File: config.mk
export PLATFORM = asap7
export DESIGN_NAME = proc_scheduler
export DESIGN_NICKNAME = d
export VERILOG_FILES = /design/src/rtl/proc_scheduler.sv
export SDC_FILE = /design/constraint.sdc
export NUM_CORES = 1
export LEC_CHECK = 0
export ABC_AREA = 1
export ABC_CLOCK_PERIOD_IN_PS = 900
export BUFFER_PORTS_ARGS = -buffer_cell BUFx2_ASAP7_75t_R
export CAP_MARGIN = 10
export CELL_PAD_IN_SITES_DETAIL_PLACEMENT = 1
export CELL_PAD_IN_SITES_GLOBAL_PLACEMENT = 1
export CORE_ASPECT_RATIO = 0.5
export CORE_MARGIN = 1
export CORE_UTILIZATION = 50
export CORNER = BC
export DETAILED_ROUTE_END_ITERATION = 12
export PLACE_DENSITY = 0.81
export RECOVER_POWER = 25
export SETUP_SLACK_MARGIN = 10.0
export SLEW_MARGIN = 20
export SYNTH_ARGS = -nofsm -noshare
export SYNTH_HDL_FRONTEND = slang
export SYNTH_SLANG_ARGS = --single-unit
File: constraint.sdc
# times in ps, capacitances in fF
create_clock -name clka -period 900 [get_ports clka]
set_input_delay 180 -clock clka [delete_from_list [all_inputs] [get_ports clka]]
set_output_delay 180 -clock clka [all_outputs]
set_load 2 [all_outputs]
File: src/rtl/proc_scheduler.sv
// -----------------------------------------------------------------------------
// proc_scheduler
//   Round-robin time-slice scheduler for the CPU core's process contexts.
//   Holds the process table (valid bit, MMU start segment, saved PC per slot),
//   counts retired instructions of the running process, requests a context
//   switch at an instruction boundary and then presents the next process to
//   the core.
//
// Ports
//   clka, rst        clock; asynchronous active-high reset
//   slice_len        instructions per slice, sampled at every reload (0 -> 1)
//   retire           one-cycle pulse per retired instruction of running process
//   create_req       request a new process (one request per high cycle)
//   create_segment   MMU start segment of the new process
//   create_pc        start PC of the new process
//   create_ack       one-cycle pulse: slot allocated, index on create_idx
//   create_fail      one-cycle pulse: table full, create_idx holds
//   create_idx       allocated slot index
//   kill_req/idx     invalidate slot kill_idx (ignored if slot already invalid)
//   switch_req       core must stop after its current instruction
//   switch_ack       core at boundary; saved_pc valid in this cycle
//   saved_pc         PC of the outgoing process
//   switch_done      one-cycle pulse: proc_* outputs updated
//   proc_index       running slot
//   proc_segment     start segment of running slot
//   proc_pc          start/resume PC of running slot
//   run              a process is scheduled
// -----------------------------------------------------------------------------
module proc_scheduler #(
    parameter int NPROC         = 8,
    parameter int IDX_W         = 3,
    parameter int SLICE_W       = 8,
    parameter int SLICE_DEFAULT = 16
) (
    input  logic               clka,
    input  logic               rst,
    input  logic [SLICE_W-1:0] slice_len,
    input  logic               retire,
    input  logic               create_req,
    input  logic [15:0]        create_segment,
    input  logic [9:0]         create_pc,
    output logic               create_ack,
    output logic               create_fail,
    output logic [IDX_W-1:0]   create_idx,
    input  logic               kill_req,
    input  logic [IDX_W-1:0]   kill_idx,
    output logic               switch_req,
    input  logic               switch_ack,
    input  logic [9:0]         saved_pc,
    output logic               switch_done,
    output logic [IDX_W-1:0]   proc_index,
    output logic [15:0]        proc_segment,
    output logic [9:0]         proc_pc,
    output logic               run
);

    typedef enum logic [1:0] {
        S_RUN,
        S_DRAIN,
        S_SELECT,
        S_IDLE
    } state_t;

    state_t state, state_nx;

    // process table
    logic [NPROC-1:0] valid;
    logic [15:0]      seg_tbl [NPROC];
    logic [9:0]       pc_tbl  [NPROC];

    logic [SLICE_W-1:0] counter, counter_nx, reload_len;

    // next-state values of registered outputs
    logic               switch_req_nx, switch_done_nx, run_nx;
    logic [IDX_W-1:0]   pidx_nx;
    logic [15:0]        pseg_nx;
    logic [9:0]         ppc_nx;
    logic               create_ack_nx, create_fail_nx;
    logic [IDX_W-1:0]   create_idx_nx;
    logic               pc_wb;

    // helper signals
    logic               free_found;
    logic [IDX_W-1:0]   free_idx;
    logic               kill_hit, kill_cur;
    logic [NPROC-1:0]   cur_onehot, kill_mask, valid_sel;
    logic               others_valid;
    logic               next_found;
    logic [IDX_W-1:0]   next_idx, cand;

    assign reload_len   = (slice_len == '0) ? SLICE_W'(1) : slice_len;
    assign kill_hit     = kill_req && valid[kill_idx];
    assign kill_cur     = kill_hit && (kill_idx == proc_index);
    assign cur_onehot   = NPROC'(1) << proc_index;
    assign kill_mask    = kill_hit ? (NPROC'(1) << kill_idx) : '0;
    assign others_valid = |(valid & ~cur_onehot);
    // a slot killed while SELECT is evaluating must not be picked
    assign valid_sel    = valid & ~kill_mask;

    // lowest-index free slot, from the table state at the start of the cycle
    always_comb begin
        free_found = 1'b0;
        free_idx   = '0;
        for (int unsigned i = 0; i < NPROC; i++) begin
            if (!free_found && !valid[i]) begin
                free_found = 1'b1;
                free_idx   = IDX_W'(i);
            end
        end
    end

    // round-robin search: proc_index+1 ... wrapping, ending with proc_index
    always_comb begin
        next_found = 1'b0;
        next_idx   = proc_index;
        cand       = proc_index;
        for (int unsigned i = 1; i <= NPROC; i++) begin
            cand = IDX_W'(32'(proc_index) + i);
            if (!next_found && valid_sel[cand]) begin
                next_found = 1'b1;
                next_idx   = cand;
            end
        end
    end

    // create response
    always_comb begin
        create_ack_nx  = create_req && free_found;
        create_fail_nx = create_req && !free_found;
        create_idx_nx  = (create_req && free_found) ? free_idx : create_idx;
    end

    // next-state and output logic
    always_comb begin
        state_nx       = state;
        counter_nx     = counter;
        switch_req_nx  = switch_req;
        switch_done_nx = 1'b0;
        run_nx         = run;
        pidx_nx        = proc_index;
        pseg_nx        = proc_segment;
        ppc_nx         = proc_pc;
        pc_wb          = 1'b0;

        case (state)
            S_RUN: begin
                if (kill_cur) begin
                    switch_req_nx = 1'b1;
                    state_nx      = S_DRAIN;
                end else if (retire) begin
                    if (counter == SLICE_W'(1)) begin
                        if (others_valid) begin
                            switch_req_nx = 1'b1;
                            state_nx      = S_DRAIN;
                        end else begin
                            counter_nx = reload_len;
                        end
                    end else begin
                        counter_nx = counter - SLICE_W'(1);
                    end
                end
            end

            S_DRAIN: begin
                if (switch_ack) begin
                    // killed slot keeps its old PC
                    pc_wb         = valid[proc_index] && !kill_cur;
                    switch_req_nx = 1'b0;
                    state_nx      = S_SELECT;
                end
            end

            S_SELECT: begin
                if (next_found) begin
                    pidx_nx        = next_idx;
                    pseg_nx        = seg_tbl[next_idx];
                    ppc_nx         = pc_tbl[next_idx];
                    switch_done_nx = 1'b1;
                    counter_nx     = reload_len;
                    run_nx         = 1'b1;
                    state_nx       = S_RUN;
                end else begin
                    run_nx   = 1'b0;
                    state_nx = S_IDLE;
                end
            end

            S_IDLE: begin
                run_nx        = 1'b0;
                switch_req_nx = 1'b0;
                if (|valid) begin
                    state_nx = S_SELECT;
                end
            end

            default: begin
                state_nx = S_RUN;
            end
        endcase
    end

    always_ff @(posedge clka or posedge rst) begin
        if (rst) begin
            state <= S_RUN;
        end else begin
            state <= state_nx;
        end
    end

    always_ff @(posedge clka or posedge rst) begin
        if (rst) begin
            valid        <= NPROC'(1);
            for (int unsigned i = 0; i < NPROC; i++) begin
                seg_tbl[i] <= '0;
                pc_tbl[i]  <= '0;
            end
            counter      <= SLICE_W'(SLICE_DEFAULT);
            switch_req   <= 1'b0;
            switch_done  <= 1'b0;
            run          <= 1'b1;
            proc_index   <= '0;
            proc_segment <= '0;
            proc_pc      <= '0;
            create_ack   <= 1'b0;
            create_fail  <= 1'b0;
            create_idx   <= '0;
        end else begin
            // kill and create may land in the same cycle; they always hit
            // different slots since create only takes currently invalid ones
            if (kill_hit) begin
                valid[kill_idx] <= 1'b0;
            end
            if (create_req && free_found) begin
                valid[free_idx]   <= 1'b1;
                seg_tbl[free_idx] <= create_segment;
                pc_tbl[free_idx]  <= create_pc;
            end
            if (pc_wb) begin
                pc_tbl[proc_index] <= saved_pc;
            end
            counter      <= counter_nx;
            switch_req   <= switch_req_nx;
            switch_done  <= switch_done_nx;
            run          <= run_nx;
            proc_index   <= pidx_nx;
            proc_segment <= pseg_nx;
            proc_pc      <= ppc_nx;
            create_ack   <= create_ack_nx;
            create_fail  <= create_fail_nx;
            create_idx   <= create_idx_nx;
        end
    end

endmodule

==> results of run 1 <==
worst max-delay path, delay by kind of cell, from the launching register on:
kind | cells | cell delay [ps]
compound gates | 3 | 65
simple gates | 10 | 279
flops | 1 | 40
buf+inv | 6 | 243
layout make-up:
| class | instances | area, sq um |
|---|---|---|
| Timing Repair Buffer | 118 | 9.37 |
| Tie cell | 263 | 11.5 |
| Clock buffer | 23 | 5.48 |
| Clock inverter | 1 | 0.437 |
| Multi-Input combinational cell | 1254 | 128 |
| Fill cell | 3574 | 223 |
| Tap cell | 146 | 4.26 |
| Inverter | 270 | 11.9 |
| Sequential cell | 263 | 99.7 |
registers in the layout, indices dropped and copies added (netlist names):
signal and flops:
counter 8, switch_done 1, proc_pc 10, proc_index 3
seg_tbl 128, create_ack 1, create_fail 1, valid 8
state 2, create_idx 3, pc_tbl 80, run 1
switch_req 1, proc_segment 16
stage by stage:
step	cell area, sq um	utilization [%]
4_1_cts	272	55.0
6_report	271	54.9
3_5_place_dp	266	53.8
3_3_place_gp	265	53.6
5_1_grt	271	54.9
2_1_floorplan	261	-
worst paths after layout:
path / depth (start not counted) / to / start
worst min register to register: 2 / run / run
worst min-delay path: 2 / run / run
worst max-delay path: 19 / proc_pc[9] / proc_index[0]
worst max register to register: 19 / proc_pc[9] / proc_index[0]
max in group asynchronous: 3 / valid[0] / rst
min in group asynchronous: 2 / proc_pc[9] / rst
cells by family after synthesis:
logic type / synth area share, %
compound gates: 26.7
buf+inv: 8.48
simple gates: 24.1
xor+xnor: 0.708
other cells: 0.0176
flops: 40.0
synth_stat cells, types with 2 or more instances:
library cell / count
AND5x1: 3
BUFx2: 110
AO21x1: 219
INVx2: 4
DFFASRHQNx1: 263
XNOR2x2: 4
NAND2x1: 206
AOI21x1: 195
AND3x1: 119
AND2x2: 53
XOR2x2: 7
AOI22x1: 2
OR5x1: 3
INVx1: 266
NOR3x1: 3
NOR2x1: 195
NAND3x2: 2
OR4x1: 3
AND4x1: 6
NAND2x2: 6
BUFx3: 10
NAND3x1: 37
AO32x1: 6
OAI21x1: 93
OA21x2: 9
AO221x1: 74
per-layer routing:
metal / part of all wire, % / vias up / track usage (%)
M4: 14 / 156 / 2.76
M1: - / 6598 / -
M6: 0.059 / 0 / 0
M5: 2.2 / 3 / 1.85
M7: 0 / - / 0
M3: 47 / 1566 / 26.0
M2: 37 / 10900 / 35.0
==> impl_metrics.csv, run 1 <==
group,metric,value,unit
placement,dpl.hpwl,4340,um
cells_and_area,drive_gt1_share,10.6,%
floorplan,die_height,17.8,um
floorplan,die_area,597,sq um
sta,tns,0,ps
drt,finalWirelength,6750,um
drt,ant_nets,0,
synth,ys_seq_elements,263,
critical_path,cp.arrival,743,ps
drt,dr.pass1.iters,4,
floorplan,ios,90,
synth,netlist_instances,1911,
placement,pre_cts_ws,158,ps
grt,grt_max_degree,93,
synth,yosysUniqueCellTypes,39,
floorplan,core_area,494,sq um
clock_tree,clock_sinks,263,
synth,seq_area_frac_synth,40.0,%
clock_tree,cts_setup_buffers,0,
drt,via_count,19200,
drt,m4_wirelength,975,um
sta,finClkSkew,6.82,ps
clock_tree,cts_resized,0,
critical_path,crit_required,948,ps
run_status,violations,"capacitance limit, slew limit",
sta,hold_ws,48.2,ps
critical_path,path_max_fanout,30,
synth,mappedNetlistArea,249,sq um
synth,avgSynthCellArea,0.130,sq um
clock_tree,numCtsBuffers,15,
critical_path,crit_type,"flop to flop",
synth,async_flop_share,100,%
cells_and_area,fin_cells,2338,
run_status,status,"complete, but fails checks",
sta,worst_slew_pin_slew,418,ps
clock_tree,cts_hold_buf,0,
cells_and_area,diodes,0,
clock_tree,clock_path_buffers,3,
sta,rsz0062_at_grt,"false",
critical_path,r2r_setup_slack,204,ps
clock_tree,clkTransAtPathRegs,17,ps
sta,finalMaxSlewViolations,89,
sta,period_minus_slack,696,ps
critical_path,cp_slowest_cell,"AND2x2",
floorplan,num_rows,58,
clock_tree,cts_max_level,1,
sta,max_freq,1440,MHz
placement,placedCellCount,2313,
cells_and_area,layout_commonest_cell,"INVx1",
sta,finalHoldViolCount,0,
grt,grt_pass1_vias,17200,
sta,setup_ws,204,ps
drt,drt-m2-wl,2470,um
floorplan,die_w,33.6,um
sta,post-route-period-util,77.3,%
clock_tree,cts_tree,"done",
cells_and_area,area_growth,8.75,%
synth,synth.top_cell.area_share,40.0,%
grt,grt_pass1_wl,10000,um
drt,drc,0,
placement,place.gp.congestion,0.575,
placement,portBuffers,89,
grt,track_usage,13.3,%
grt,grt-ovfl-total,0,
floorplan,start_util,50.5,%
sta,slew_headroom,-30.6,%
min_path,holdCritPathClass,"flop to flop",
critical_path,end_kind,"flop",
synth,yosys-top-cells-area,"DFFASRHQNx1 40%, AOI21x1 9.1%, AO21x1 7.7%, NAND2x1 7.2%, NOR2x1 6.8%",
sta,setup_viol,0,
clock_tree,root_buffer,"BUFx8",
synth,ys_warn_count,1,
clock_tree,clk_latency,67,ps
drt,wl_m3,3150,um
cells_and_area,final_cell_mix,"266 x INVx1, 263 x DFFASRHQNx1, 263 x TIEHIx1",
cells_and_area,layout.nets,2238,
drt,wl_per_cell,2.89,um
critical_path,path_cells,"BUFx3 > INVx1 > BUFx3 > NOR2x1 > NOR2x1 > BUFx3 > INVx1 > AOI21x1 > OAI21x1 > NAND2x1 > NOR2x1 > NAND2x2 > NOR3x2 > NAND2x2 > AND2x2 > NAND2x1 > INVx2 > OAI21x1 > NAND3x1",
synth,synth_top_area_cell,"DFFASRHQNx1",
synth,ys.flop_type,"DFFASRHQNx1",
critical_path,slowest_delay,74,ps
drt,viasPerCell,8.22,
drt,drtIter0Drc,579,
critical_path,crit_path_start_kind,"flop",
run,drv_cap,1,
Power of run 1 is not shown: default switching activity piles up to over one toggle a cycle in this logic, so the estimate is an artifact.
==> inputs of run 2 (changes only) <==
--- a/config.mk
+++ b/config.mk
@@ -5,18 +5,18 @@
 export SDC_FILE = /design/constraint.sdc
 export NUM_CORES = 1
 export LEC_CHECK = 0
-export ABC_AREA = 1
-export ABC_CLOCK_PERIOD_IN_PS = 900
+export ABC_AREA = 0
+export ABC_CLOCK_PERIOD_IN_PS = 560
 export BUFFER_PORTS_ARGS = -buffer_cell BUFx2_ASAP7_75t_R
 export CAP_MARGIN = 10
 export CELL_PAD_IN_SITES_DETAIL_PLACEMENT = 1
 export CELL_PAD_IN_SITES_GLOBAL_PLACEMENT = 1
 export CORE_ASPECT_RATIO = 0.5
 export CORE_MARGIN = 1
-export CORE_UTILIZATION = 50
+export CORE_UTILIZATION = 46
 export CORNER = BC
 export DETAILED_ROUTE_END_ITERATION = 12
-export PLACE_DENSITY = 0.81
+export PLACE_DENSITY = 0.78
 export RECOVER_POWER = 25
 export SETUP_SLACK_MARGIN = 10.0
 export SLEW_MARGIN = 20
==> constraint.sdc (replaced) <==
# times in ps, capacitances in fF
create_clock -name clka -period 560 [get_ports clka]
set_input_delay 112 -clock clka [delete_from_list [all_inputs] [get_ports clka]]
set_output_delay 112 -clock clka [all_outputs]
set_load 2 [all_outputs]
==> impl_metrics.csv, run 2 <==
group,metric,value,unit
run_status,status,"complete, no violations",
floorplan,die_height,17.7,um
cells_and_area,diodes,0,
sta,post-route-period-util,87.4,%
sta,finalMaxSlewViolations,0,
drt,m4_wirelength,592,um
clock_tree,clk_latency,67,ps
synth,mappedNetlistArea,227,sq um
sta,finalHoldViolCount,0,
grt,track_usage,11.5,%
critical_path,crit_path_start,"proc_index[2]",
grt,grt_pass1_vias,15500,
cells_and_area,drive_gt1_share,28.3,%
synth,synth_top_area_cell,"DFFASRHQNx1",
synth,ys_warn_count,1,
cells_and_area,nFillCells,3212,
floorplan,start_util,47.0,%
clock_tree,clkTransAtPathRegs,18,ps
placement,portBuffers,89,
synth,async_flop_share,100,%
drt,dr.pass1.iters,5,
grt,grt_pass1_wl,8770,um
critical_path,path_max_fanout,28,
synth,yosysMostFrequentCell,"DFFASRHQNx1",
critical_path,crit_path_start_kind,"flop",
clock_tree,numCtsBuffers,15,
clock_tree,clock_sinks,263,
grt,grt-ovfl-total,0,
floorplan,die_area,591,sq um
sta,worst_slew_pin_slew,319,ps
sta,finClkSkew,7.22,ps
floorplan,num_rows,57,
sta,tns,0,ps
cells_and_area,top_regs,"seg_tbl (128), pc_tbl (80), proc_segment (16)",
drt,drtIter0Drc,549,
min_path,hold_depth,1,
synth,yosysUniqueCellTypes,43,
synth,yosys-top-cells-area,"DFFASRHQNx1 44%, OA21x2 8.7%, NAND2x1 7.9%, AO221x1 5.1%, AO21x1 4.1%",
sta,rsz0062_at_grt,"false",
critical_path,slowest_delay,76,ps
cells_and_area,layout.nets,1888,
drt,finalWirelength,5800,um
drt,drt-m2-wl,2160,um
critical_path,cp_slowest_cell,"DFFASRHQNx1",
drt,drc,0,
drt,viasPerCell,8.53,
synth,netlist_instances,1557,
clock_tree,cts_resized,0,
floorplan,core_area,483,sq um
sta,period_minus_slack,490,ps
critical_path,crit_required,607,ps
grt,grt_max_degree,87,
clock_tree,cts_tree,"done",
floorplan,die_w,33.4,um
critical_path,r2r_setup_slack,70,ps
placement,dpl.hpwl,3930,um
synth,avgSynthCellArea,0.146,sq um
critical_path,end_kind,"flop",
floorplan,ios,90,
drt,ant_nets,0,
cells_and_area,largest_register,"seg_tbl",
clock_tree,cts_setup_buffers,0,
clock_tree,cts_max_level,1,
run,drv_cap,0,
critical_path,worst-path-buf-inv,2,
cells_and_area,area_growth,9.70,%
sta,setup_viol,0,
synth,synth.top_cell.area_share,43.9,%
critical_path,path_delay_family,"compound AO/OA/AOI/OAI gates",
drt,wl_m3,2890,um
cells_and_area,final_cell_mix,"263 x DFFASRHQNx1, 263 x TIEHIx1, 204 x NAND2x1",
synth,synth_common_cells,"263 x DFFASRHQNx1, 204 x NAND2x1, 194 x OA21x2",
cells_and_area,largest_reg_flops,128,
drt,via_count,16900,
critical_path,rr_endpoint,"proc_segment[6]",
synth,ys.flop_type,"DFFASRHQNx1",
drt,wl_per_cell,2.92,um
critical_path,crit_type,"flop to flop",
synth,ys_seq_elements,263,
sta,slew_headroom,0.282,%
clock_tree,root_buffer,"BUFx8",
synth,seq_area_frac_synth,43.9,%
critical_path,path_cells,"INVx1 > NAND2x1 > AOI211x1 > AO221x1 > NOR3x1 > AND5x2 > AOI221x1 > XNOR2x2 > BUFx6f > AO21x1 > OAI22x1 > AO221x2",
critical_path,cp.arrival,537,ps
clock_tree,clock_path_buffers,3,
min_path,whs_endpoint,"counter[3]",
min_path,holdCritPathClass,"flop to flop",
clock_tree,cts_hold_buf,0,
min_path,worstHoldStart,"counter[3]",
critical_path,ff2ff_path_depth,12,
placement,place.gp.congestion,0.602,
critical_path,worstReg2RegStart,"proc_index[2]",
sta,max_freq,2040,MHz
## run 2: final cells by class
cell class / count / area (sq um) / area share, %
inverter: 90 / 4.02 / 1.62
clock inverter: 4 / 0.831 / 0.334
clock buffer: 19 / 4.97 / 2.00
tie: 263 / 11.5 / 4.62
sequential: 263 / 99.7 / 40.1
tap: 143 / 4.17 / 1.68
timing repair buffer: 126 / 10.5 / 4.21
multi-input combinational: 1076 / 113 / 45.5
## run 2: cell families (layout without fill, tap and decap cells)
group	count (synthesis)	count (layout)	share of synthesized area, %
AO/OA/AOI/OAI	569	569	29.3
flip-flops	263	263	43.9
buffers and inverters	217	239	6.14
other	1	263	0.0193
AND/OR/NAND/NOR	499	499	20.0
XOR/XNOR	8	8	0.566
## run 2: worst reg2reg max path: stages (launching register included)
cell         delay, ps
DFFASRHQNx1         76
INVx1               77
NAND2x1             36
AOI211x1            15
AO221x1             33
NOR3x1              23
AND5x2              38
AOI221x1            23
XNOR2x2             41
BUFx6f              34
AO21x1              42
OAI22x1              9
AO221x2             24
## run 2: layer usage
metal,vias to the layer above,share of wire (%),global-route usage [%]
M2,9801,37,28.9
M6,0,0,0
M7,-,0,0
M4,154,10,1.65
M1,5836,-,-
M5,0,2.5,1.79
M3,1131,50,23.9
## run 2: stage by stage
step / setup WS [ps] / hold slack [ps] / area [sq um] / std cells / utilization [%]
2_1_floorplan: 103 / 39.3 / 238 / 1819 / -
3_3_place_gp: 60.8 / 43.7 / 243 / 1958 / 50.3
3_5_place_dp: 58.3 / 44.0 / 243 / 1960 / 50.4
4_1_cts: 87.8 / 44.2 / 249 / 1983 / 51.6
5_1_grt: 65.5 / 44.9 / 249 / 1984 / 51.5
6_report: 70.4 / 43.9 / 249 / 1984 / 51.5
## run 2: how the worst max path moves through the flow
| stage | slack (ps) | to | cells past startpoint |
|---|---|---|---|
| 2_1_floorplan | 103 | counter[4] | 1 |
| 3_3_place_gp | 61 | proc_pc[9] | 13 |
| 3_5_place_dp | 58 | proc_segment[6] | 13 |
| 4_1_cts | 88 | proc_segment[2] | 12 |
| 5_1_grt | 65 | proc_segment[5] | 12 |
| 6_report | 70 | proc_segment[6] | 12 |
Power of run 2 is left out for the same reason.
==> inputs of run 3 (changes only) <==
--- a/config.mk
+++ b/config.mk
@@ -6,18 +6,20 @@
 export NUM_CORES = 1
 export LEC_CHECK = 0
 export ABC_AREA = 0
-export ABC_CLOCK_PERIOD_IN_PS = 560
+export ABC_CLOCK_PERIOD_IN_PS = 460
 export BUFFER_PORTS_ARGS = -buffer_cell BUFx2_ASAP7_75t_R
 export CAP_MARGIN = 10
 export CELL_PAD_IN_SITES_DETAIL_PLACEMENT = 1
 export CELL_PAD_IN_SITES_GLOBAL_PLACEMENT = 1
 export CORE_ASPECT_RATIO = 0.5
 export CORE_MARGIN = 1
-export CORE_UTILIZATION = 46
+export CORE_UTILIZATION = 51
 export CORNER = BC
+export CTS_CLUSTER_DIAMETER = 30
 export DETAILED_ROUTE_END_ITERATION = 12
-export PLACE_DENSITY = 0.78
+export PLACE_DENSITY = 0.82
 export RECOVER_POWER = 25
+export REMOVE_ABC_BUFFERS = 1
 export SETUP_SLACK_MARGIN = 10.0
 export SLEW_MARGIN = 20
 export SYNTH_ARGS = -nofsm -noshare
==> constraint.sdc (replaced) <==
# times in ps, capacitances in fF
create_clock -name clka -period 460 [get_ports clka]
set_input_delay 92 -clock clka [delete_from_list [all_inputs] [get_ports clka]]
set_output_delay 92 -clock clka [all_outputs]
set_load 2 [all_outputs]
==> impl_metrics.csv, run 3 (synthesized netlist as in run 2, its figures left out) <==
group,metric,value,unit
run_status,status,"complete, but fails checks",
run_status,violations,"capacitance limit, slew limit",
sta,max_freq,2240,MHz
floorplan,die_area,538,sq um
min_path,hold_depth,3,
drt,via_count,17300,
placement,pre_cts_ws,-1.13,ps
sta,period_minus_slack,447,ps
floorplan,start_util,52.3,%
clock_tree,clock_path_buffers,3,
cells_and_area,diodes,0,
sta,post-route-period-util,97.1,%
sta,slew_headroom,-32.1,%
cells_and_area,final-seq-area,99.7,sq um
min_path,holdCritPathClass,"primary input to flop",
critical_path,crit_path_start_kind,"flop",
grt,grt_pass1_vias,16000,
drt,dr.pass1.iters,4,
sta,worst_slew_pin_slew,423,ps
critical_path,crit_required,508,ps
clock_tree,cts_tree,"done",
floorplan,num_rows,54,
critical_path,end_kind,"flop",
placement,place.gp.congestion,0.588,
floorplan,die_w,31.8,um
floorplan,ios,90,
clock_tree,numCtsBuffers,14,
sta,setup_ws,13.2,ps
sta,finClkSkew,7.25,ps
clock_tree,cts_setup_buffers,0,
cells_and_area,final_cell_mix,"263 x DFFASRHQNx1, 263 x TIEHIx1, 204 x NAND2x1",
critical_path,path_max_fanout,28,
floorplan,die_height,16.9,um
drt,ant_nets,0,
drt,drc,0,
cells_and_area,area_growth,10.2,%
cells_and_area,largest_register,"seg_tbl",
clock_tree,clkTransAtPathRegs,16,ps
grt,grt_max_degree,71,
clock_tree,root_buffer,"BUFx8",
critical_path,cp.arrival,495,ps
critical_path,crit_type,"flop to flop",
clock_tree,cts_hold_buf,0,
grt,track_usage,12.9,%
cells_and_area,drive_gt1_share,29.1,%
drt,finalWirelength,5830,um
drt,drtIter0Drc,558,
placement,postPlaceCellArea,245,sq um
cells_and_area,largest_reg_flops,128,
sta,finalMaxSlewViolations,61,
cells_and_area,top_regs,"seg_tbl (128), pc_tbl (80), proc_segment (16)",
cells_and_area,multiInputGateArea,113,sq um
cells_and_area,nFillCells,3011,
critical_path,ff2ff_path_depth,13,
placement,portBuffers,89,
grt,grt-ovfl-total,0,
run,drv_cap,1,
drt,viasPerCell,8.65,
clock_tree,clk_latency,66,ps
cells_and_area,post-route-cell-area,250,sq um
sta,setup_viol,0,
cells_and_area,layout.nets,1905,
sta,finalHoldViolCount,0,
drt,wl_per_cell,2.92,um
sta,rsz0062_at_grt,"false",
clock_tree,clock_sinks,263,
grt,grt_pass1_wl,8850,um
floorplan,core_area,434,sq um
cells_and_area,utilization,57.6,%
clock_tree,cts_max_level,1,
placement,dpl.hpwl,3910,um
[run 3: layout make-up]
cell class	instances	area share, %
multi-input combinational	1076	45.3
tap	136	1.59
sequential	263	39.9
inverter	90	1.62
clock buffer	19	1.95
timing repair buffer	144	4.95
tie	263	4.60
clock inverter	5	0.157
[run 3: metal layers]
layer	global-route usage (%)	routed length, um
M7	0	2
M6	0	5
M5	2.10	163
M4	2.24	735
M3	26.4	2830
M2	32.3	2100
[run 3: worst max-delay path, stage by stage (launching register included)]
cell	delay, ps
DFFASRHQNx1	71
BUFx6f	32
AND2x2	27
NAND2x1	14
AOI211x1	16
AO221x1	32
NOR3x1	22
AND5x2	37
AOI221x1	28
XNOR2x2	31
BUFx6f	20
AO21x1	28
OAI22x1	9
AO221x2	24
[run 3: path summary, 6_finish.rpt]
kind	slack, ps	endpoint	start
min	40	counter[4]	slice_len[4]
max reg2reg	13	proc_segment[2]	proc_index[0]
min reg2reg	44	counter[3]	counter[3]
max	13	proc_segment[2]	proc_index[0]
max in group asynchronous	120	seg_tbl[127]	rst
min in group asynchronous	127	switch_done	rst
[run 3: through the flow]
stage	setup TNS (ps)	cells	hold slack, ps
final	0	1996	40.0
after global placement	0	1970	43.5
after global routing	0	1996	38.3
after floorplan	-41303	1692	39.0
after detailed placement	-2.20	1970	44.2
after CTS	0	1994	36.5
[run 3: what timing repair did]
item	4_1_cts	5_1_grt
setup endpoints to repair	0	9
endpoints found under the hold margin	0	0
resized for setup	0	1
Power of run 3 is left out for the same reason.
